**src/rtl/noc_pkg.sv**
```systemverilog
// Shared NoC definitions: flit geometry, leaf count, source-tag field position
// and the round-robin pick helper used by the cluster uplink.
package noc_pkg;

  localparam int FLIT_W     = 20;
  localparam int LEAF_N     = 4;
  localparam int LEAF_ID_W  = 2;
  localparam int SRCTAG_MSB = 19;
  localparam int SRCTAG_LSB = 18;

  typedef logic [FLIT_W-1:0] flit_t;

  typedef struct packed {
    logic                 found;
    logic [LEAF_ID_W-1:0] idx;
  } grant_t;

  // Search starts at the leaf after 'last' and wraps once around all leaves.
  function automatic grant_t rr_pick(input logic [LEAF_N-1:0] req,
                                     input logic [LEAF_ID_W-1:0] last);
    grant_t               g;
    logic [LEAF_ID_W-1:0] idx;
    g = '0;
    for (int i = 1; i <= LEAF_N; i++) begin
      idx = last + LEAF_ID_W'(i);
      if (!g.found && req[idx]) begin
        g.found = 1'b1;
        g.idx   = idx;
      end
    end
    return g;
  endfunction

endpackage

```
**src/rtl/uplink_fifo.sv**
```systemverilog
// Per-leaf flit FIFO; extra pointer MSB distinguishes full from empty on wrap.
// Write acceptance policy (full-but-popping) is decided by the caller.
module uplink_fifo
  import noc_pkg::*;
#(
  parameter int DEPTH = 2
) (
  input  logic  clk,
  input  logic  rst,
  input  logic  wr_en,
  input  flit_t wr_data,
  input  logic  rd_en,
  output flit_t rd_data,
  output logic  empty,
  output logic  full
);

  localparam int AW = $clog2(DEPTH);

  logic [AW:0] wr_ptr;
  logic [AW:0] rd_ptr;
  flit_t       mem [DEPTH];

  assign empty   = (wr_ptr == rd_ptr);
  assign full    = (wr_ptr[AW] != rd_ptr[AW]) && (wr_ptr[AW-1:0] == rd_ptr[AW-1:0]);
  assign rd_data = mem[rd_ptr[AW-1:0]];

  always_ff @(posedge clk or negedge rst) begin
    if (!rst) begin
      wr_ptr <= '0;
      rd_ptr <= '0;
    end else begin
      if (wr_en) wr_ptr <= wr_ptr + 1'b1;
      if (rd_en) rd_ptr <= rd_ptr + 1'b1;
    end
  end

  always_ff @(posedge clk) begin
    if (wr_en) mem[wr_ptr[AW-1:0]] <= wr_data;
  end

endmodule

```
**src/rtl/cluster_uplink.sv**
```systemverilog
// Four-leaf uplink: per-leaf FIFOs, credit-gated round-robin arbiter, two-stage
// registered output. Define CLUSTER_UPLINK_SRCTAG_EN to stamp the leaf id into the flit.
module cluster_uplink
  import noc_pkg::*;
#(
  parameter int DEPTH   = 2,
  parameter int CREDITS = 4
) (
  input  logic              clk,
  input  logic              rst,
  input  flit_t             in_leaf0,
  input  flit_t             in_leaf1,
  input  flit_t             in_leaf2,
  input  flit_t             in_leaf3,
  input  logic              v_leaf0,
  input  logic              v_leaf1,
  input  logic              v_leaf2,
  input  logic              v_leaf3,
  output logic [LEAF_N-1:0] cred_leaf,
  output flit_t             sd_out,
  output logic              sd_out_valid,
  input  logic              cred_up,
  output logic [LEAF_N-1:0] err_ovf
);

  localparam logic [3:0] CRED_MAX = 4'(CREDITS);

  flit_t                leaf_in [LEAF_N];
  flit_t                head    [LEAF_N];
  logic [LEAF_N-1:0]    v_vec, empty, full, wr_en, pop, ovf;
  logic [3:0]           credit_cnt;
  logic [LEAF_ID_W-1:0] rr_ptr;
  grant_t               gr;
  logic                 grant_vld;
  flit_t                grant_flit;

  // Pipeline stage between FIFO pop and the registered output.
  logic                 pipe_vld;
  flit_t                pipe_flit;
  logic [LEAF_ID_W-1:0] pipe_idx;

  assign leaf_in[0] = in_leaf0;
  assign leaf_in[1] = in_leaf1;
  assign leaf_in[2] = in_leaf2;
  assign leaf_in[3] = in_leaf3;
  assign v_vec      = {v_leaf3, v_leaf2, v_leaf1, v_leaf0};

  // A full FIFO still accepts when it is popped on the same edge.
  assign wr_en = v_vec & (~full | pop);
  assign ovf   = v_vec & full & ~pop;

  for (genvar g = 0; g < LEAF_N; g++) begin : g_fifo
    uplink_fifo #(.DEPTH(DEPTH)) u_fifo (
      .clk     (clk),
      .rst     (rst),
      .wr_en   (wr_en[g]),
      .wr_data (leaf_in[g]),
      .rd_en   (pop[g]),
      .rd_data (head[g]),
      .empty   (empty[g]),
      .full    (full[g])
    );
  end

  always_comb begin
    gr         = rr_pick(~empty, rr_ptr);
    grant_vld  = gr.found && (credit_cnt != '0);
    pop        = grant_vld ? (LEAF_N'(1) << gr.idx) : '0;
    grant_flit = head[gr.idx];
`ifdef CLUSTER_UPLINK_SRCTAG_EN
    grant_flit[SRCTAG_MSB:SRCTAG_LSB] = gr.idx;
`endif
  end

  always_ff @(posedge clk or negedge rst) begin
    if (!rst) begin
      credit_cnt   <= CRED_MAX;
      rr_ptr       <= LEAF_ID_W'(LEAF_N - 1);
      err_ovf      <= '0;
      pipe_vld     <= 1'b0;
      pipe_flit    <= '0;
      pipe_idx     <= '0;
      sd_out       <= '0;
      sd_out_valid <= 1'b0;
      cred_leaf    <= '0;
    end else begin
      err_ovf <= err_ovf | ovf;

      // Grant consumes one credit, cred_up returns one; both together cancel.
      if (grant_vld && !cred_up)
        credit_cnt <= credit_cnt - 1'b1;
      else if (!grant_vld && cred_up && credit_cnt < CRED_MAX)
        credit_cnt <= credit_cnt + 1'b1;

      pipe_vld <= grant_vld;
      if (grant_vld) begin
        pipe_flit <= grant_flit;
        pipe_idx  <= gr.idx;
        rr_ptr    <= gr.idx;
      end

      sd_out_valid <= pipe_vld;
      if (pipe_vld) sd_out <= pipe_flit;
      cred_leaf <= pipe_vld ? (LEAF_N'(1) << pipe_idx) : '0;
    end
  end

endmodule
```
**config.mk**
```make
export PLATFORM = asap7
export DESIGN_NAME = cluster_uplink
export DESIGN_NICKNAME = d
export VERILOG_FILES = /design/src/rtl/noc_pkg.sv /design/src/rtl/uplink_fifo.sv /design/src/rtl/cluster_uplink.sv
export SDC_FILE = /design/constraint.sdc
export NUM_CORES = 1
export LEC_CHECK = 0
export BUFFER_PORTS_ARGS = -buffer_cell BUFx2_ASAP7_75t_R
export CORE_ASPECT_RATIO = 0.9
export CORE_MARGIN = 1
export CORE_UTILIZATION = 50
export CORNER = BC
export CTS_BUF_LIST = BUFx8_ASAP7_75t_R
export DETAILED_ROUTE_END_ITERATION = 8
export PLACE_DENSITY = 0.7
export SLEW_MARGIN = 40
export SYNTH_ARGS = -nofsm -noshare
export SYNTH_HDL_FRONTEND = slang
export SYNTH_SLANG_ARGS = --single-unit
```
**constraint.sdc**
```tcl
# times in ps, capacitances in fF
create_clock -name clk -period 310 [get_ports clk]
set_input_delay 0 -clock clk [delete_from_list [all_inputs] [get_ports clk]]
set_output_delay 0 -clock clk [all_outputs]
set_load 5 [all_outputs]
```
**asap7_excerpts/config.mk**
```make
# Some lines of asap7/config.mk
# The design's config.mk overrides what is set with ?=.
export DONT_USE_CELLS          = *x1p*_ASAP7* *xp*_ASAP7*
export DONT_USE_CELLS          += SDF* ICG*
export MIN_ROUTING_LAYER       ?= M2
export MIN_CLK_ROUTING_LAYER   ?= M4
export MAX_ROUTING_LAYER       ?= M7
```
**asap7_excerpts/tech.lef**
```lef
# Some lines of asap7/lef/asap7_tech_1x_201209.lef
LAYER M2
  TYPE ROUTING ;
  DIRECTION HORIZONTAL ;
  WIDTH 0.018 ;
  PITCH 0.045 0.036 ;
END M2
LAYER M3
  TYPE ROUTING ;
  DIRECTION VERTICAL ;
  PITCH 0.036 ;
  WIDTH 0.018 ;
END M3
LAYER M4
  TYPE ROUTING ;
  DIRECTION HORIZONTAL ;
  PITCH 0.048 ;
  WIDTH 0.024 ;
END M4
LAYER M5
  TYPE ROUTING ;
  DIRECTION VERTICAL ;
  PITCH 0.048 ;
  WIDTH 0.024 ;
END M5
LAYER M6
  TYPE ROUTING ;
  DIRECTION HORIZONTAL ;
  PITCH 0.064 ;
  WIDTH 0.032 ;
END M6
LAYER M7
  TYPE ROUTING ;
  DIRECTION VERTICAL ;
  PITCH 0.064 ;
  WIDTH 0.032 ;
  TYPE ROUTING ;
  DIRECTION VERTICAL ;
END M7
# Some lines of asap7/lef/asap7sc7p5t_28_R_1x_220121a.lef
SITE asap7sc7p5t
  CLASS CORE ;
  SIZE 0.054 BY 0.270 ;
END asap7sc7p5t
```
**asap7_excerpts/setRC.tcl**
```tcl
# Some lines of asap7/setRC.tcl
# kohm/um and fF/um, for estimates until the routed wires are extracted.
set_layer_rc -layer M2 -resistance 4.62311E-02 -capacitance 1.84542E-01
set_layer_rc -layer M3 -resistance 3.63251E-02 -capacitance 1.53955E-01
set_layer_rc -layer M4 -resistance 2.03083E-02 -capacitance 1.89434E-01
set_layer_rc -layer M5 -resistance 1.93005E-02 -capacitance 1.71593E-01
set_layer_rc -layer M6 -resistance 1.18619E-02 -capacitance 1.76146E-01
set_layer_rc -layer M7 -resistance 1.25311E-02 -capacitance 1.47030E-01
set_wire_rc -signal -resistance 3.23151E-02 -capacitance 1.73323E-01
set_wire_rc -clock -resistance 5.13971E-02 -capacitance 1.44549E-01
```
**asap7_excerpts/cells.lib**
```liberty
/* Excerpt of the cell library that the flow read, with its values unchanged. Cells: for some kinds
   of gate, the type with the most total area after synthesis (run 1). It also covers part of the
   worst setup path after synthesis (run 1). Delay tables are given for some arcs of that path, cut
   to the rows and columns near its slews and loads. Where several tables fit an arc's edges, the
   slowest sets its delay; tables that set no delay on this path are left out. Units and nominal
   conditions, the same in each file, are given once. Other cells, attributes and tables are
   omitted. */
/* asap7/lib/NLDM/asap7sc7p5t_AO_RVT_FF_nldm_211120.lib.gz */
library (asap7sc7p5t_AO_RVT_FF_nldm_211120) {
  delay_model : table_lookup;
  capacitive_load_unit (1,ff);
  leakage_power_unit : "1pW";
  time_unit : "1ps";
  voltage_unit : "1V";
  input_threshold_pct_fall : 50;
  input_threshold_pct_rise : 50;
  nom_temperature : 0;
  nom_voltage : 0.77;
  output_threshold_pct_fall : 50;
  output_threshold_pct_rise : 50;
  slew_lower_threshold_pct_fall : 10;
  slew_lower_threshold_pct_rise : 10;
  slew_upper_threshold_pct_fall : 90;
  slew_upper_threshold_pct_rise : 90;
  operating_conditions (PVT_0P77V_0C) {
    process : 1;
    temperature : 0;
    voltage : 0.77;
  }
  lu_table_template (delay_template_7x7_x1) {
    variable_1 : input_net_transition;
    variable_2 : total_output_net_capacitance;
  }
  cell (AO211x2_ASAP7_75t_R) {
    area : 0.23328;
    leakage_power () {
      value : 124.736;
    }
    pin (Y) {
      direction : output;
      function : "(A1 * A2) + (B) + (C)";
      timing () {
        related_pin : "A1";
        timing_sense : positive_unate;
        timing_type : combinational;
        cell_rise (delay_template_7x7_x1) {
          index_1 ("5, 10, 20");
          index_2 ("1.44, 2.88");
          values ( \
            "20.6643, 23.3756", \
            "21.9543, 24.679", \
            "24.9326, 27.627" \
          );
        }
      }
    }
    pin (A1) {
      direction : input;
      capacitance : 0.99904;
      rise_capacitance : 0.983469;
      fall_capacitance : 0.99904;
    }
    pin (A2) {
      direction : input;
      capacitance : 0.946684;
      rise_capacitance : 0.937693;
      fall_capacitance : 0.946684;
    }
    pin (B) {
      direction : input;
      capacitance : 0.903784;
      rise_capacitance : 0.888468;
      fall_capacitance : 0.903784;
    }
    pin (C) {
      direction : input;
      capacitance : 0.944065;
      rise_capacitance : 0.944065;
      fall_capacitance : 0.942056;
    }
  }
}
/* asap7/lib/NLDM/asap7sc7p5t_INVBUF_RVT_FF_nldm_220122.lib.gz */
library (asap7sc7p5t_INVBUF_RVT_FF_nldm_211120) {
  lu_table_template (delay_template_7x7_x1) {
    variable_1 : input_net_transition;
    variable_2 : total_output_net_capacitance;
  }
  cell (BUFx6f_ASAP7_75t_R) {
    area : 0.1458;
    pin (Y) {
      direction : output;
      function : "A";
      timing () {
        related_pin : "A";
        timing_sense : positive_unate;
        timing_type : combinational;
        cell_rise (delay_template_7x7_x1) {
          index_1 ("10, 20");
          index_2 ("5.76, 11.52");
          values ( \
            "14.4453, 17.3573", \
            "17.0001, 19.9247" \
          );
        }
        cell_fall (delay_template_7x7_x1) {
          index_1 ("5, 10, 20");
          index_2 ("2.88, 5.76, 11.52, 23.04");
          values ( \
            "11.6621, 13.293, 16.0337, 20.8956", \
            "13.3651, 14.9841, 17.745, 22.5971", \
            "16.4406, 18.0847, 20.795, 25.6444" \
          );
        }
      }
    }
    pin (A) {
      direction : input;
      capacitance : 1.33316;
      rise_capacitance : 1.33316;
      fall_capacitance : 1.32962;
    }
  }
  cell (INVx1_ASAP7_75t_R) {
    area : 0.04374;
    leakage_power () {
      value : 32.6162;
    }
    pin (Y) {
      direction : output;
      function : "!A";
    }
    pin (A) {
      direction : input;
      capacitance : 0.683716;
      rise_capacitance : 0.683678;
      fall_capacitance : 0.683716;
    }
  }
}
/* asap7/lib/NLDM/asap7sc7p5t_OA_RVT_FF_nldm_211120.lib.gz */
library (asap7sc7p5t_OA_RVT_FF_nldm_211120) {
  lu_table_template (delay_template_7x7_x1) {
    variable_1 : input_net_transition;
    variable_2 : total_output_net_capacitance;
  }
  cell (OA211x2_ASAP7_75t_R) {
    area : 0.11664;
    pin (Y) {
      direction : output;
      function : "(A1 * B * C) + (A2 * B * C)";
      timing () {
        related_pin : "B";
        timing_sense : positive_unate;
        timing_type : combinational;
        when : "(A1 * A2 * C)";
        cell_fall (delay_template_7x7_x1) {
          index_1 ("20, 40");
          index_2 ("1.44, 2.88, 5.76");
          values ( \
            "30.2822, 33.1619, 37.7473", \
            "37.2423, 40.0897, 44.6696" \
          );
        }
      }
    }
    pin (A1) {
      direction : input;
      capacitance : 0.541166;
      rise_capacitance : 0.536639;
      fall_capacitance : 0.541166;
    }
    pin (A2) {
      direction : input;
      capacitance : 0.570419;
      rise_capacitance : 0.570067;
      fall_capacitance : 0.570419;
    }
    pin (B) {
      direction : input;
      capacitance : 0.437017;
      rise_capacitance : 0.437017;
      fall_capacitance : 0.430291;
    }
    pin (C) {
      direction : input;
      capacitance : 0.447261;
      rise_capacitance : 0.447261;
      fall_capacitance : 0.439142;
    }
  }
  cell (OA21x2_ASAP7_75t_R) {
    area : 0.10206;
    leakage_power () {
      value : 118.393;
    }
    pin (Y) {
      direction : output;
      function : "(A1 * B) + (A2 * B)";
    }
    pin (A1) {
      direction : input;
      capacitance : 0.618357;
      rise_capacitance : 0.61012;
      fall_capacitance : 0.618357;
    }
    pin (A2) {
      direction : input;
      capacitance : 0.64849;
      rise_capacitance : 0.64849;
      fall_capacitance : 0.648421;
    }
    pin (B) {
      direction : input;
      capacitance : 0.636321;
      rise_capacitance : 0.636321;
      fall_capacitance : 0.629252;
    }
  }
}
/* asap7/lib/NLDM/asap7sc7p5t_SIMPLE_RVT_FF_nldm_211120.lib.gz */
library (asap7sc7p5t_SIMPLE_RVT_FF_nldm_250407) {
  lu_table_template (delay_template_7x7) {
    variable_1 : input_net_transition;
    variable_2 : total_output_net_capacitance;
  }
  cell (AND3x1_ASAP7_75t_R) {
    area : 0.08748;
    pin (Y) {
      direction : output;
      function : "(A * B * C)";
      timing () {
        related_pin : "B";
        timing_sense : positive_unate;
        timing_type : combinational;
        cell_rise (delay_template_7x7) {
          index_1 ("20, 40");
          index_2 ("0.72, 1.44");
          values ( \
            "19.5793, 22.1907", \
            "22.2795, 24.9614" \
          );
        }
      }
    }
    pin (A) {
      direction : input;
      capacitance : 0.653322;
      rise_capacitance : 0.652422;
      fall_capacitance : 0.653322;
    }
    pin (B) {
      direction : input;
      capacitance : 0.612447;
      rise_capacitance : 0.612447;
      fall_capacitance : 0.601276;
    }
    pin (C) {
      direction : input;
      capacitance : 0.645417;
      rise_capacitance : 0.645417;
      fall_capacitance : 0.633478;
    }
  }
  cell (NAND2x1_ASAP7_75t_R) {
    area : 0.08748;
    cell_leakage_power : 73.0228;
    leakage_power () {
      value : 73.0228;
    }
    pin (Y) {
      direction : output;
      function : "(!A) + (!B)";
    }
    pin (A) {
      direction : input;
      capacitance : 1.07898;
      rise_capacitance : 1.07898;
      fall_capacitance : 1.04531;
    }
    pin (B) {
      direction : input;
      capacitance : 1.08055;
      rise_capacitance : 1.07894;
      fall_capacitance : 1.08055;
    }
  }
  cell (XNOR2x1_ASAP7_75t_R) {
    area : 0.17496;
    pin (Y) {
      direction : output;
      function : "(A * B) + (!A * !B)";
      timing () {
        related_pin : "B";
        timing_sense : positive_unate;
        timing_type : combinational;
        when : "A";
        cell_fall (delay_template_7x7) {
          index_1 ("5, 10, 20");
          index_2 ("2.88, 5.76, 11.52");
          values ( \
            "17.7088, 23.6464, 35.2547", \
            "19.374, 25.3237, 36.9455", \
            "22.3421, 28.3124, 39.9252" \
          );
        }
      }
    }
    pin (A) {
      direction : input;
      capacitance : 1.68122;
      rise_capacitance : 1.63658;
      fall_capacitance : 1.68122;
    }
    pin (B) {
      direction : input;
      capacitance : 1.69924;
      rise_capacitance : 1.68495;
      fall_capacitance : 1.69924;
    }
  }
}
/* asap7/lib/NLDM/asap7sc7p5t_SEQ_RVT_FF_nldm_220123.lib */
library (asap7sc7p5t_SEQ_RVT_FF_nldm_220123) {
  lu_table_template (delay_template_7x7) {
    variable_1 : input_net_transition;
    variable_2 : total_output_net_capacitance;
  }
  cell (DFFASRHQNx1_ASAP7_75t_R) {
    area : 0.37908;
    pin (QN) {
      direction : output;
      function : "IQN";
      timing () {
        related_pin : "CLK";
        timing_sense : non_unate;
        timing_type : rising_edge;
        cell_fall (delay_template_7x7) {
          index_1 ("5, 10");
          index_2 ("0.72, 1.44");
          values ( \
            "36.5224, 40.4407", \
            "38.0546, 41.9779" \
          );
        }
      }
    }
    pin (CLK) {
      direction : input;
      capacitance : 0.503152;
      rise_capacitance : 0.503152;
      fall_capacitance : 0.502958;
    }
    pin (D) {
      direction : input;
      capacitance : 0.623429;
      rise_capacitance : 0.623429;
      fall_capacitance : 0.620511;
    }
    pin (RESETN) {
      direction : input;
      capacitance : 0.802909;
      rise_capacitance : 0.802909;
      fall_capacitance : 0.800303;
    }
    pin (SETN) {
      direction : input;
      capacitance : 1.16446;
      rise_capacitance : 1.16211;
      fall_capacitance : 1.16446;
    }
    ff (IQN,IQNN) {
      clear : "!SETN";
      clocked_on : "CLK";
      next_state : "!D";
      preset : "!RESETN";
    }
  }
  cell (DFFHQNx1_ASAP7_75t_R) {
    area : 0.2916;
    leakage_power () {
      value : 150.698;
    }
    pin (QN) {
      direction : output;
      function : "IQN";
    }
    pin (CLK) {
      direction : input;
      capacitance : 0.52201;
      rise_capacitance : 0.517449;
      fall_capacitance : 0.52201;
    }
    pin (D) {
      direction : input;
      capacitance : 0.62135;
      rise_capacitance : 0.62135;
      fall_capacitance : 0.619256;
    }
    ff (IQN,IQNN) {
      clocked_on : "CLK";
      next_state : "!D";
    }
  }
}
```
* Yosys cells after proc, flatten, opt, wreduce, memory -nomap -nowiden
Memory sizes are Yosys's and may differ from the RTL's.
Index checks and enable logic that the tools add are counted.
W data, S select, Z words.
** Storage, ports and cells
- Latch bits :: 0
- Bits of input ports :: 87
- Memory bits (read-only) :: 0
- Memories kept :: 4
- Memory bits (writable) :: 160
- Register bits :: 74
** Cells by class
- Reduce and logical (&&, ||, !) cells :: 18
- Order comparisons :: 6
- Mux-type cells :: 27
- Add/subtract/negate cells :: 13
- Bitwise operators :: 9
- Equality and inequality tests :: 12
- Shifts and indexed selects :: 2
- Divide/modulo/power cells :: 0
- Multiply operators :: 0
** Memory list
- g_fifo[0].u_fifo.mem :: words 2, bits a word 20, rd ports 1, clocked after memory_dff 0, write ports 1, RTL line uplink_fifo.sv:22 : flit_t mem [DEPTH];
- g_fifo[1].u_fifo.mem :: words 2, bits a word 20, rd ports 1, clocked after memory_dff 0, write ports 1, RTL line uplink_fifo.sv:22
- g_fifo[2].u_fifo.mem :: words 2, bits a word 20, rd ports 1, clocked after memory_dff 0, write ports 1, RTL line uplink_fifo.sv:22
- g_fifo[3].u_fifo.mem :: words 2, bits a word 20, rd ports 1, clocked after memory_dff 0, write ports 1, RTL line uplink_fifo.sv:22
** Operator list (count)
- $bmux W20 S2 :: 1
- $mux W20 :: 2
- $add A2 B1 Y2 const B :: 9
- $mux W4 :: 4
- $and A4 B4 Y4 :: 3
- $lt A2 B3 Y1 const B :: 4
- $mux W1 :: 12
- $mux W3 :: 4
- $not A4 Y4 :: 3
- $logic_and A1 B1 Y1 :: 11
- $bmux W1 S2 :: 4
- $eq A2 B2 Y1 :: 4
- $or A4 B4 Y4 :: 2
- $shl A1 B2 Y4 const A :: 2
- $logic_not A1 Y1 :: 5
- $add A2 B2 Y2 const B :: 2
- $add A4 B1 Y4 const B :: 1
- $eq A1 B1 Y1 :: 4
- $lt A4 B3 Y1 const B :: 1
- $ne A1 B1 Y1 :: 4
- $reduce_bool A4 Y1 :: 1
- $sub A4 B1 Y4 const B :: 1
- $ge A3 B3 Y1 const B :: 1
- $not A2 Y3 :: 1
- $reduce_bool A2 Y1 :: 1

* Depth between registers and ports, before layout
Gate-level depths: netlist (run 1).
- Depth after elaboration :: 20
- Gate-level depth with buffers :: 12
- Depth with buffers taken out :: 10

* Modules after synthesis
A second synthesis (run 1) with hierarchy kept.
** Second synthesis, totals
- Cells, all modules :: 1203
- Area total of the unflattened synthesis :: 161.430 um2
** By module, submodules not included
- uplink_fifo :: seq. area each 13.180 um2, instances 4, cells an instance 214, area an instance 28.271 um2
- cluster_uplink :: seq. area each 21.987 um2, instances 1, cells an instance 347, area an instance 48.347 um2

* Least setup slack after synthesis (run 1)
Ideal clock, no wire load.
- Path kind :: register -> register
- Start point :: register g_fifo[2].u_fifo.rd_ptr[0]
- End point :: memory g_fifo[2].u_fifo.mem[1][0] in the netlist's numbering
- Data required time :: 294.9 ps
- Period minus slack after synthesis :: 256.0 ps
- Arrival :: 240.9 ps
- Slack :: 54.0 ps
- Path buffers :: 4
- Cell stages (with the launch flop) :: 11
- Cell sequence :: DFFASRHQNx1 BUFx6f XNOR2x1 OA211x2 OAI21x1 AND3x1 BUFx3 BUFx6f BUFx4f AO211x2 OA21x2
** Between the ends
- Longest elaborated chain between the ends :: 20
- Elaborated cells between the ends (all ways) :: 30
- Classes of those cells :: 2 x eq/ne; 1 x shift; 15 x mux; 4 x bitwise; 8 x reduce/logical
** RTL lines
- start: declaration :: RTL line uplink_fifo.sv:21 : logic [AW:0] rd_ptr;
- start signal: assignment :: RTL line uplink_fifo.sv:34 : if (rd_en) rd_ptr <= rd_ptr + 1'b1;
- $eq A2 B2 Y1 :: RTL line uplink_fifo.sv:24 : assign empty = (wr_ptr == rd_ptr);
- $not A4 Y4 :: RTL line cluster_uplink.sv:66 : gr = rr_pick(~empty, rr_ptr);
- $bmux W1 S2 :: RTL line noc_pkg.sv:26 : if (!g.found && req[idx]) begin
- $mux W1 (not written as such) :: RTL line noc_pkg.sv:26
- $mux W3 :: RTL line noc_pkg.sv:26
- $logic_not A1 Y1 :: RTL line noc_pkg.sv:26
- $logic_and A1 B1 Y1 :: RTL line noc_pkg.sv:26
- $mux W3 :: RTL line noc_pkg.sv:26
- (+4 left out)
- $logic_and A1 B1 Y1 :: RTL line noc_pkg.sv:26
- $mux W3 :: RTL line noc_pkg.sv:26
- $shl A1 B2 Y4 or $logic_and A1 B1 Y1 (tied branches) :: RTL line cluster_uplink.sv:68, cluster_uplink.sv:67
- $mux W4 :: RTL line cluster_uplink.sv:68 : pop = grant_vld ? (LEAF_N'(1) << gr.idx) : '0;
- $or A4 B4 Y4 (*) :: RTL line cluster_uplink.sv:49 : assign wr_en = v_vec & (~full | pop);
- $and A4 B4 Y4 (*) :: RTL line cluster_uplink.sv:49
- $mux W1 (*) :: RTL line uplink_fifo.sv:39 : if (wr_en) mem[wr_ptr[AW-1:0]] <= wr_data;
- $mux W1 (not written as such) (*) :: RTL line uplink_fifo.sv:39
- end: declaration :: RTL line uplink_fifo.sv:22
Every way passes the cells marked *; elsewhere a longest branch is shown, timed or not. The select of a mux whose other input is x is not followed.

* Final worst setup path (run 1)
- Start point :: register g_fifo[2].u_fifo.wr_ptr[1]
- End point :: memory g_fifo[0].u_fifo.mem[1][3] in the netlist's numbering
** Between the ends
- Longest elaborated chain between the ends :: 20
- Elaborated cells between the ends (all ways) :: 27
- Classes of those cells :: 1 x eq/ne; 1 x shift; 15 x mux; 3 x bitwise; 7 x reduce/logical
** RTL lines
- start: declaration :: RTL line uplink_fifo.sv:20 : logic [AW:0] wr_ptr;
- start signal: assignment :: RTL line uplink_fifo.sv:33 : if (wr_en) wr_ptr <= wr_ptr + 1'b1;
- $eq A2 B2 Y1 (*) :: RTL line uplink_fifo.sv:24
- $not A4 Y4 (*) :: RTL line cluster_uplink.sv:66
- $bmux W1 S2 :: RTL line noc_pkg.sv:26
- $mux W1 (not written as such) :: RTL line noc_pkg.sv:26
- $mux W3 :: RTL line noc_pkg.sv:26
- $logic_not A1 Y1 :: RTL line noc_pkg.sv:26
- $logic_and A1 B1 Y1 :: RTL line noc_pkg.sv:26
- $mux W3 :: RTL line noc_pkg.sv:26
- (+4 left out)
- $logic_and A1 B1 Y1 :: RTL line noc_pkg.sv:26
- $mux W3 (*) :: RTL line noc_pkg.sv:26
- $shl A1 B2 Y4 or $logic_and A1 B1 Y1 (tied branches) :: RTL line cluster_uplink.sv:68, cluster_uplink.sv:67
- $mux W4 (*) :: RTL line cluster_uplink.sv:68
- $or A4 B4 Y4 (*) :: RTL line cluster_uplink.sv:49
- $and A4 B4 Y4 (*) :: RTL line cluster_uplink.sv:49
- $mux W1 (*) :: RTL line uplink_fifo.sv:39
- $mux W1 (not written as such) (*) :: RTL line uplink_fifo.sv:39
- end: declaration :: RTL line uplink_fifo.sv:22
Marked as above.

* Cells and area after synthesis (run 1), for the excerpt's cell types
** Cells by type
- DFFHQNx1 :: count 160, area 46.656 um2
- DFFASRHQNx1 :: count 74, area 28.052 um2
- AO211x2 :: count 120, area 27.994 um2
- OA21x2 :: count 215, area 21.943 um2
- INVx1 :: count 214, area 9.360 um2
- NAND2x1 :: count 97, area 8.486 um2
- OA211x2 :: count 51, area 5.949 um2
- AND3x1 :: count 10, area 0.875 um2
- BUFx6f :: count 4, area 0.583 um2
- XNOR2x1 :: count 1, area 0.175 um2
- types not in the excerpt (26) :: count 335, area 36.654 um2
- total :: count 1281, area 186.726 um2

* Worst setup path after synthesis (run 1), arc by arc
Ideal clock, no wire load.
** Start of the path
- Path kind :: register -> register
- Clock arrival at the launching flip-flop :: 0.0 ps
** Arc by arc
- DFFASRHQNx1 :: arc CLK->QN, transitions rise->fall, slew at the input 0.0 ps, fanout 1, output load 1.33 fF, arc delay 38.3 ps, output arrival 38.3 ps
- BUFx6f :: arc A->Y, transitions fall->fall, slew at the input 18.3 ps, fanout 10, output load 7.44 fF, arc delay 18.4 ps, output arrival 56.7 ps
- XNOR2x1 :: arc B->Y, transitions fall->fall, slew at the input 10.0 ps, fanout 5, output load 3.55 fF, arc delay 20.8 ps, output arrival 77.4 ps
- OA211x2 :: arc B->Y, transitions fall->fall, slew at the input 22.9 ps, fanout 1, output load 1.08 fF, arc delay 30.6 ps, output arrival 108.0 ps
- OAI21x1 :: arc A2->Y, transitions fall->rise, slew at the input 10.3 ps, fanout 7, output load 4.32 fF, arc delay 18.2 ps, output arrival 126.2 ps
- AND3x1 :: arc B->Y, transitions rise->rise, slew at the input 32.1 ps, fanout 1, output load 0.69 fF, arc delay 21.1 ps, output arrival 147.3 ps
- BUFx3 :: arc A->Y, transitions rise->rise, slew at the input 9.4 ps, fanout 6, output load 5.51 fF, arc delay 17.2 ps, output arrival 164.5 ps
- BUFx6f :: arc A->Y, transitions rise->rise, slew at the input 14.2 ps, fanout 10, output load 10.92 fF, arc delay 18.1 ps, output arrival 182.7 ps
- BUFx4f :: arc A->Y, transitions rise->rise, slew at the input 14.4 ps, fanout 10, output load 9.83 fF, arc delay 20.2 ps, output arrival 202.9 ps
- AO211x2 :: arc A1->Y, transitions rise->rise, slew at the input 17.9 ps, fanout 1, output load 0.64 fF, arc delay 22.8 ps, output arrival 225.7 ps
- OA21x2 :: arc B->Y, transitions rise->rise, slew at the input 7.4 ps, fanout 1, output load 0.62 fF, arc delay 15.2 ps, output arrival 240.9 ps
** End of the path
- Arrival :: 240.9 ps
- Data required time :: 294.9 ps
- Slack :: 54.0 ps

==> results.toml, run 1 <==
[status]
status = "complete, no violations"

[cts]
cts_tree = "done"
cts_resized = 0
cts.htree.levels = 1
clkLatencyLatePin_ps = 64
cts_buffers = 28
hold_buffers = 321
cts_sinks = 234
ctsLongestPathBuffers = 3
postCtsSetupRepairBufs = 0
root_buffer = "BUFx8"
path_clk_slew_ps = 12

[synth]
syn_area_per_cell_sq_um = 0.1458
synth-simple-area-share_pct = 8.121
synth_async_sr_flop_share_pct = 31.62
yosys_warnings = 1
synthXorXnorAreaFrac_pct = 2.327
yosysTopAreaCellShare_pct = 24.99
synth_area_sq_um = 186.7
ys_seq_area_share_pct = 40.01
synth_area_leaders = "DFFHQNx1 (25%), DFFASRHQNx1 (15%), AO211x2 (15%)"
synth_comb_area_leader = "compound AO/OA/AOI/OAI gates"
ys.flop_type = "DFFHQNx1"
synthCells = 1281
yosysUniqueCellTypes = 36
synth_fa_ha_area_share_pct = 0.1093
synth_top_cell_by_area = "DFFHQNx1"
yosysMostFrequentCell = "OA21x2"
synth_common_cells = "OA21x2 (215), INVx1 (214), DFFHQNx1 (160)"
ys_seq_elements = 234
synth_compound_gate_area_share_pct = 39.65

[drt]
postRouteAntennaNets = 0
vias = 14690
wl_per_cell_microns = 2.102
viasPerCell = 7.025
first_pass_iters = 5
route.detailed.drc = 0
drt_wl_total_microns = 4396
drtIter0Drc = 445

[global_routing]
grt_pass1_vias = 12930
grt_first_pass_wirelength_microns = 6566
grtUsageTotal_pct = 11.12
grt_max_degree = 41
grt.m4_usage_pct = 2.907
grt.busiest_layer = "M2"
grt_util_m3_pct = 23.51
use_m2_pct = 25.36
overflow = 0

[placed_design]
portBuffers = 115
preCtsSetupSlack_ps = 22.10
dp_hpwl_microns = 2813
gp_congestion = 0.5836
dpl.cell_count = 1542

[setup_path]
criticalPathCategory = "reg2reg"
critPathMaxFanout = 20
required_ps = 368
cp-end-kind = "flip-flop"
cp-start-kind = "flip-flop"
arrival_ps = 354

[timing]
fin_crit_sh_pct = 95.72
slew_headroom_pct = 63.58
fmax_mhz = 3370
hold_viol = 0
finalSetupViolations = 0
fin_ws_ps = 13.26
worst_pin_slew_ps = 116.6
rsz0062_at_grt = "no"
finClkSkew_ps = 4.060
fin_setup_tns_ps = 0
min_period_ps = 296.7
slew_viol_final = 0

[floorplan]
fp-row-count = 67
initial_core_util_pct = 50.84
fp.dieH_microns = 20.33
ioPinCount = 116
core-area_sq_um = 367.3
dieArea_sq_um = 454.8
die_w_microns = 22.37

[final_layout]
fin_util_pct = 65.71
drive_gt1_share_pct = 59.02
final_cell_count_no_fill = 2091
n_antenna_cell = 0
final_nets = 2025
area_growth_pct = 29.25

[flow_run]
cap_violations = 0

[worst_hold_path]
min_path_type = "in2reg"
==> cell type report <==
| cell class | count | area (sq um) |
|---|---|---|
| clock buffer | 33 | 5.774 |
| clock inverter | 17 | 0.8019 |
| fill | 1869 | 126.0 |
| inverter | 215 | 9.419 |
| multi-input combinational | 720 | 93.90 |
| sequential | 234 | 74.71 |
| tap | 134 | 3.907 |
| tie | 74 | 3.237 |
| timing repair buffer | 664 | 49.60 |
==> cells by family (layout without fill, tap and decap cells) <==
family          Yosys count  count (layout)
fa+ha+maj                 1               1
buf+inv                 326             929
flops                   234             234
xor+xnor                 27              27
other cells               1              74
compound gates          525             525
simple gates            167             167
==> through the flow <==
| stage | instance area (sq um) | hold WS [ps] |
|---|---|---|
| after floorplan | 189.9 | -25.79 |
| after global placement | 198.4 | 18.09 |
| after detailed placement | 198.4 | 18.31 |
| after CTS | 228.4 | -49.11 |
| after global routing | 241.3 | -0.3700 |
| final | 241.3 | 2.128 |
==> worst max-delay path, stage by stage (launching register included) <==
cell and delay, ps:
DFFASRHQNx1 50, XNOR2x2 34, OA211x2 30, OAI21x1 20
AND3x2 55, AOI21x1 24, BUFx3 31, OA21x2 24
BUFx2 13
==> flip-flops by register name, summed over array words and instances (netlist names) <==
name and cells:
g_fifo.u_fifo.mem 160, cred_leaf 4, err_ovf 4, g_fifo.u_fifo.rd_ptr 8
pipe_idx 2, rr_ptr 2, g_fifo.u_fifo.wr_ptr 8, sd_out_valid 1
credit_cnt 4, sd_out 20, pipe_vld 1, pipe_flit 20
==> placed cells by master (no fill, tap or decap), types with 2 or more instances in the layout <==
cell         instances
AOI211x1             2
BUFx3               42
OR3x1               12
DFFASRHQNx1         74
XNOR2x2             12
NOR2x1               5
BUFx8               33
DFFHQNx1           160
AND5x1               4
OAI21x1             16
OA211x2             51
AND3x1               9
AOI21x1              9
OA221x2              4
AO21x1              33
AND4x1               5
TIEHIx1             74
AOI22x1              2
INVx1              230
BUFx6f               8
BUFx2              614
OA222x2              6
AO221x1             66
XOR2x2              14
OA21x2             215
AND2x2              30
NAND2x1             97
AO211x2            120
==> worst paths after layout <==
kind / slack (ps) / depth (start not counted) / startpoint / endpoint
max: 13 / 8 / g_fifo[2].u_fifo.wr_ptr[1] / g_fifo[0].u_fifo.mem[1][3]
min: 2 / 6 / in_leaf1[14] / g_fifo[1].u_fifo.mem[0][14]
max reg2reg: 13 / 8 / g_fifo[2].u_fifo.wr_ptr[1] / g_fifo[0].u_fifo.mem[1][3]
min reg2reg: 47 / 1 / credit_cnt[3] / credit_cnt[3]
max in group asynchronous: 246 / 7 / rst / cred_leaf[3]
min in group asynchronous: 10 / 6 / rst / sd_out[6]
==> layer usage <==
metal	share of wire (%)	routed length, microns
M2	37	1612
M3	51	2238
M4	9.6	421
M5	2.8	123
M6	0	0
M7	0	0
Power of run 1 is not shown: default switching activity piles up to over one toggle a cycle in this logic, so the estimate is an artifact.
==> inputs of run 2 (changes only) <==
--- a/config.mk
+++ b/config.mk
@@ -12,7 +12,7 @@
 export CORNER = BC
 export CTS_BUF_LIST = BUFx8_ASAP7_75t_R
 export DETAILED_ROUTE_END_ITERATION = 8
-export PLACE_DENSITY = 0.7
+export PLACE_DENSITY = 0.78
 export SLEW_MARGIN = 40
 export SYNTH_ARGS = -nofsm -noshare
 export SYNTH_HDL_FRONTEND = slang
==> results.toml, run 2 (synthesis results as in run 1) <==
[status]
status = "complete, no violations"

[timing]
min_period_ps = 301.2
fin_crit_sh_pct = 97.17
fmax_mhz = 3320
slew_viol_final = 0
rsz0062_at_grt = "no"
fin_setup_tns_ps = 0
hold_ws_ps = 0.5248
finClkSkew_ps = 4.581
worst_pin_slew_ps = 117.3
hold_viol = 0
slew_headroom_pct = 63.34
finalSetupViolations = 0

[setup_path]
required_ps = 367
critPathMaxFanout = 20
arrival_ps = 358
r2r-start = "g_fifo[2].u_fifo.rd_ptr[1]"
critPathLaunch = "g_fifo[2].u_fifo.rd_ptr[1]"
cp-start-kind = "flip-flop"
r2r_cells = 7
cp-end-kind = "flip-flop"
criticalPathCategory = "reg2reg"

[drt]
wl_per_cell_microns = 2.081
drt_wl_total_microns = 4299
route.detailed.drc = 0
drtIter0Drc = 550
viasPerCell = 7.023
postRouteAntennaNets = 0
vias = 14510
first_pass_iters = 5

[cts]
root_buffer = "BUFx8"
clkLatencyLatePin_ps = 64
cts_tree = "done"
cts_buffers = 28
cts.htree.levels = 1
path_clk_slew_ps = 12
ctsLongestPathBuffers = 3
cts_sinks = 234

[floorplan]
fp.dieH_microns = 20.33
ioPinCount = 116
fp-row-count = 67
dieArea_sq_um = 454.8
die_w_microns = 22.37
initial_core_util_pct = 50.84
core-area_sq_um = 367.3

[placed_design]
portBuffers = 115
gp_congestion = 0.5791
dp_hpwl_microns = 2744

[final_layout]
final_nets = 2001
area_growth_pct = 28.49
largest_reg_flops = 160
final_cell_mix = "BUFx2 (591), INVx1 (228), OA21x2 (215)"
drive_gt1_share_pct = 58.59
layout_commonest_cell = "BUFx2"
n_antenna_cell = 0

[global_routing]
grtUsageTotal_pct = 10.62
grt_pass1_vias = 12830
grt_max_degree = 57
overflow = 0
grt_first_pass_wirelength_microns = 6354

[flow_run]
cap_violations = 0

[worst_hold_path]
min_from = "in_leaf3[16]"
min_path_type = "in2reg"
whs_path_depth = 6
[run 2: changes by cell type in the layout (fill, tap and decap cells not counted), sizes merged]
cell	before	now
BUF	697	671
INV	232	233
[run 2: worst paths after layout]
path | end | slack (ps)
max | g_fifo[0].u_fifo.mem[0][14] | 9
min | g_fifo[3].u_fifo.mem[0][16] | 0.5
max reg2reg | g_fifo[0].u_fifo.mem[0][14] | 9
min reg2reg | pipe_idx[1] | 48
max in group asynchronous | g_fifo[1].u_fifo.rd_ptr[1] | 245
min in group asynchronous | cred_leaf[0] | 9
[run 2: routing by layer]
| metal | wire [microns] | GRT usage (%) |
|---|---|---|
| M7 | 0 | 0 |
| M6 | 0 | 0 |
| M5 | 116 | 1.816 |
| M4 | 496 | 2.789 |
| M3 | 2206 | 22.28 |
| M2 | 1480 | 24.66 |
[run 2: cell type report]
class,instances,area [sq um]
tie cells,74,3.237
flip-flops and latches,234,74.71
fillers,1683,127.4
repair buffers,640,48.48
well taps,134,3.907
multi-input cells,720,93.90
clock inverters,18,0.8602
clock buffers,31,5.424
inverters,215,9.419
[run 2: worst max-delay path, cell delays in order (launching register included)]
cell         delay, ps
DFFASRHQNx1         51
XNOR2x2             33
OA211x2             30
OAI21x1             19
AND3x2              50
AOI21x1             54
OA21x2              33
BUFx2               14
[run 2: timing repair]
item | 4_1_cts | 5_1_grt
setup buffers | 0 | 0
gates resized for setup | 0 | 0
endpoints found under the setup margin | 0 | 0
hold endpoints to repair | 225 | 134
hold buffers | 320 | 156
[run 2: metrics by stage]
step	util [%]	instance area [sq um]	cells	setup WS, ps
2_1_floorplan	-	189.9	1354	54.03
6_report	65.32	239.9	2066	8.767
3_5_place_dp	54.01	198.4	1539	20.58
4_1_cts	62.07	228.0	1908	14.41
5_1_grt	65.32	239.9	2066	1.365
3_3_place_gp	54.01	198.4	1539	24.66
Power of run 2 is left out for the same reason.
==> inputs of run 3 (changes only) <==
--- a/config.mk
+++ b/config.mk
@@ -13,6 +13,7 @@
 export CTS_BUF_LIST = BUFx8_ASAP7_75t_R
 export DETAILED_ROUTE_END_ITERATION = 8
 export PLACE_DENSITY = 0.78
+export RECOVER_POWER = 50
 export SLEW_MARGIN = 40
 export SYNTH_ARGS = -nofsm -noshare
 export SYNTH_HDL_FRONTEND = slang
==> results.toml, run 3 (synthesis results as in run 1) <==
[status]
status = "complete, no violations"

[final_layout]
fill_cells = 1690
design_area_sq_um = 239.2
largest_reg_flops = 160
final_cell_mix = "BUFx2 (601), INVx1 (228), OA21x2 (215)"
n_antenna_cell = 0
ff_latch_area_sq_um = 74.71
final_nets = 2001
multi_input_area_sq_um = 93.76
area_growth_pct = 28.09
drive_gt1_share_pct = 58.54
layout_commonest_cell = "BUFx2"

[setup_path]
required_ps = 366
cp_slowest_stage_delay_ps = 50
cpMostUsedCell = "BUFx2"
critPathMaxFanout = 20
cp-start-kind = "flip-flop"
crit_chain = "XNOR2x2, AND4x1, AO21x2, INVx2, OA211x2, AOI21x1, BUFx2, OA21x2, BUFx2"
cp-end-kind = "flip-flop"
arrival_ps = 357
criticalPathCategory = "reg2reg"
r2r_slack_ps = 9
cp_slowest_cell = "DFFASRHQNx1"

[timing]
slew_viol_final = 0
hold_viol = 0
worst_pin_slew_ps = 117.5
fmax_mhz = 3317
fin_ws_ps = 8.511
fin_crit_sh_pct = 97.25
fin_setup_tns_ps = 0
finClkSkew_ps = 4.371
finalSetupViolations = 0
hold_ws_ps = 0.7900
rsz0062_at_grt = "no"
slew_headroom_pct = 63.29
min_period_ps = 301.5

[floorplan]
fp-row-count = 67
fp.dieH_microns = 20.33
die_w_microns = 22.37
core-area_sq_um = 367.3
initial_core_util_pct = 50.84
ioPinCount = 116
dieArea_sq_um = 454.8

[cts]
root_buffer = "BUFx8"
cts.htree.levels = 1
cts_sinks = 234
clkLatencyLatePin_ps = 64
ctsLongestPathBuffers = 3
cts_tree = "done"
cts_buffers = 28
path_clk_slew_ps = 12

[drt]
postRouteAntennaNets = 0
wl_per_cell_microns = 2.082
first_pass_iters = 5
drt_wl_total_microns = 4302
dr_wl_m3_microns = 2200
viasPerCell = 7.027
drtIter0Drc = 565
wl_m4_microns = 491
route.detailed.drc = 0
vias = 14520
wl_m2_microns = 1492

[placed_design]
dp_hpwl_microns = 2744
portBuffers = 115
postPlaceCellArea_sq_um = 198.4
preCtsSetupSlack_ps = 20.58
gp_congestion = 0.5791

[global_routing]
grtUsageTotal_pct = 10.62
overflow = 0
grt_max_degree = 57
grt_pass1_vias = 12830
grt_first_pass_wirelength_microns = 6354

[worst_hold_path]
min_path_type = "in2reg"

[flow_run]
cap_violations = 0
-- run 3: final cells by class --
class / count / area share [%]
inverter: 215 / 3.938
tie: 74 / 1.353
sequential: 234 / 31.23
multi-input combinational: 720 / 39.20
tap: 134 / 1.634
timing repair buffer: 640 / 20.01
clock buffer: 31 / 2.268
clock inverter: 18 / 0.3596
-- run 3: worst paths after layout --
path	from	to	cells past startpoint
worst max-delay path	g_fifo[1].u_fifo.rd_ptr[1]	g_fifo[0].u_fifo.mem[1][11]	9
worst min-delay path	in_leaf3[16]	g_fifo[3].u_fifo.mem[0][16]	6
worst max register to register	g_fifo[1].u_fifo.rd_ptr[1]	g_fifo[0].u_fifo.mem[1][11]	9
worst min register to register	credit_cnt[3]	credit_cnt[3]	1
max in group asynchronous	rst	g_fifo[1].u_fifo.wr_ptr[0]	8
min in group asynchronous	rst	sd_out[9]	7
-- run 3: metrics by stage --
stage / cells / utilization [%]
floorplan: 1354 / -
global placement: 1539 / 54.01
detailed placement: 1539 / 54.01
CTS: 1908 / 62.07
global route: 2066 / 65.12
finish: 2066 / 65.12
-- run 3: what timing repair did --
action                                  CTS  global route
gates resized for setup                   0             0
setup buffers                             0             0
endpoints found under the hold margin   225           134
hold buffers                            320           156
endpoints found under the setup margin    0             0
-- run 3: worst max-delay path: cells and delay by family (launching register included) --
family | cells | cell delay (ps)
buffers and inverters | 3 | 70
XOR/XNOR | 1 | 30
AO/OA/AOI/OAI | 4 | 103
AND/OR/NAND/NOR | 1 | 31
flip-flops | 1 | 50
-- run 3: layer usage --
layer	GRT usage (%)	part of all wire [%]
M2	24.66	35
M3	22.28	51
M4	2.789	11
M5	1.816	2.6
M6	0	0.070
M7	0	0
Power of run 3 is left out for the same reason.
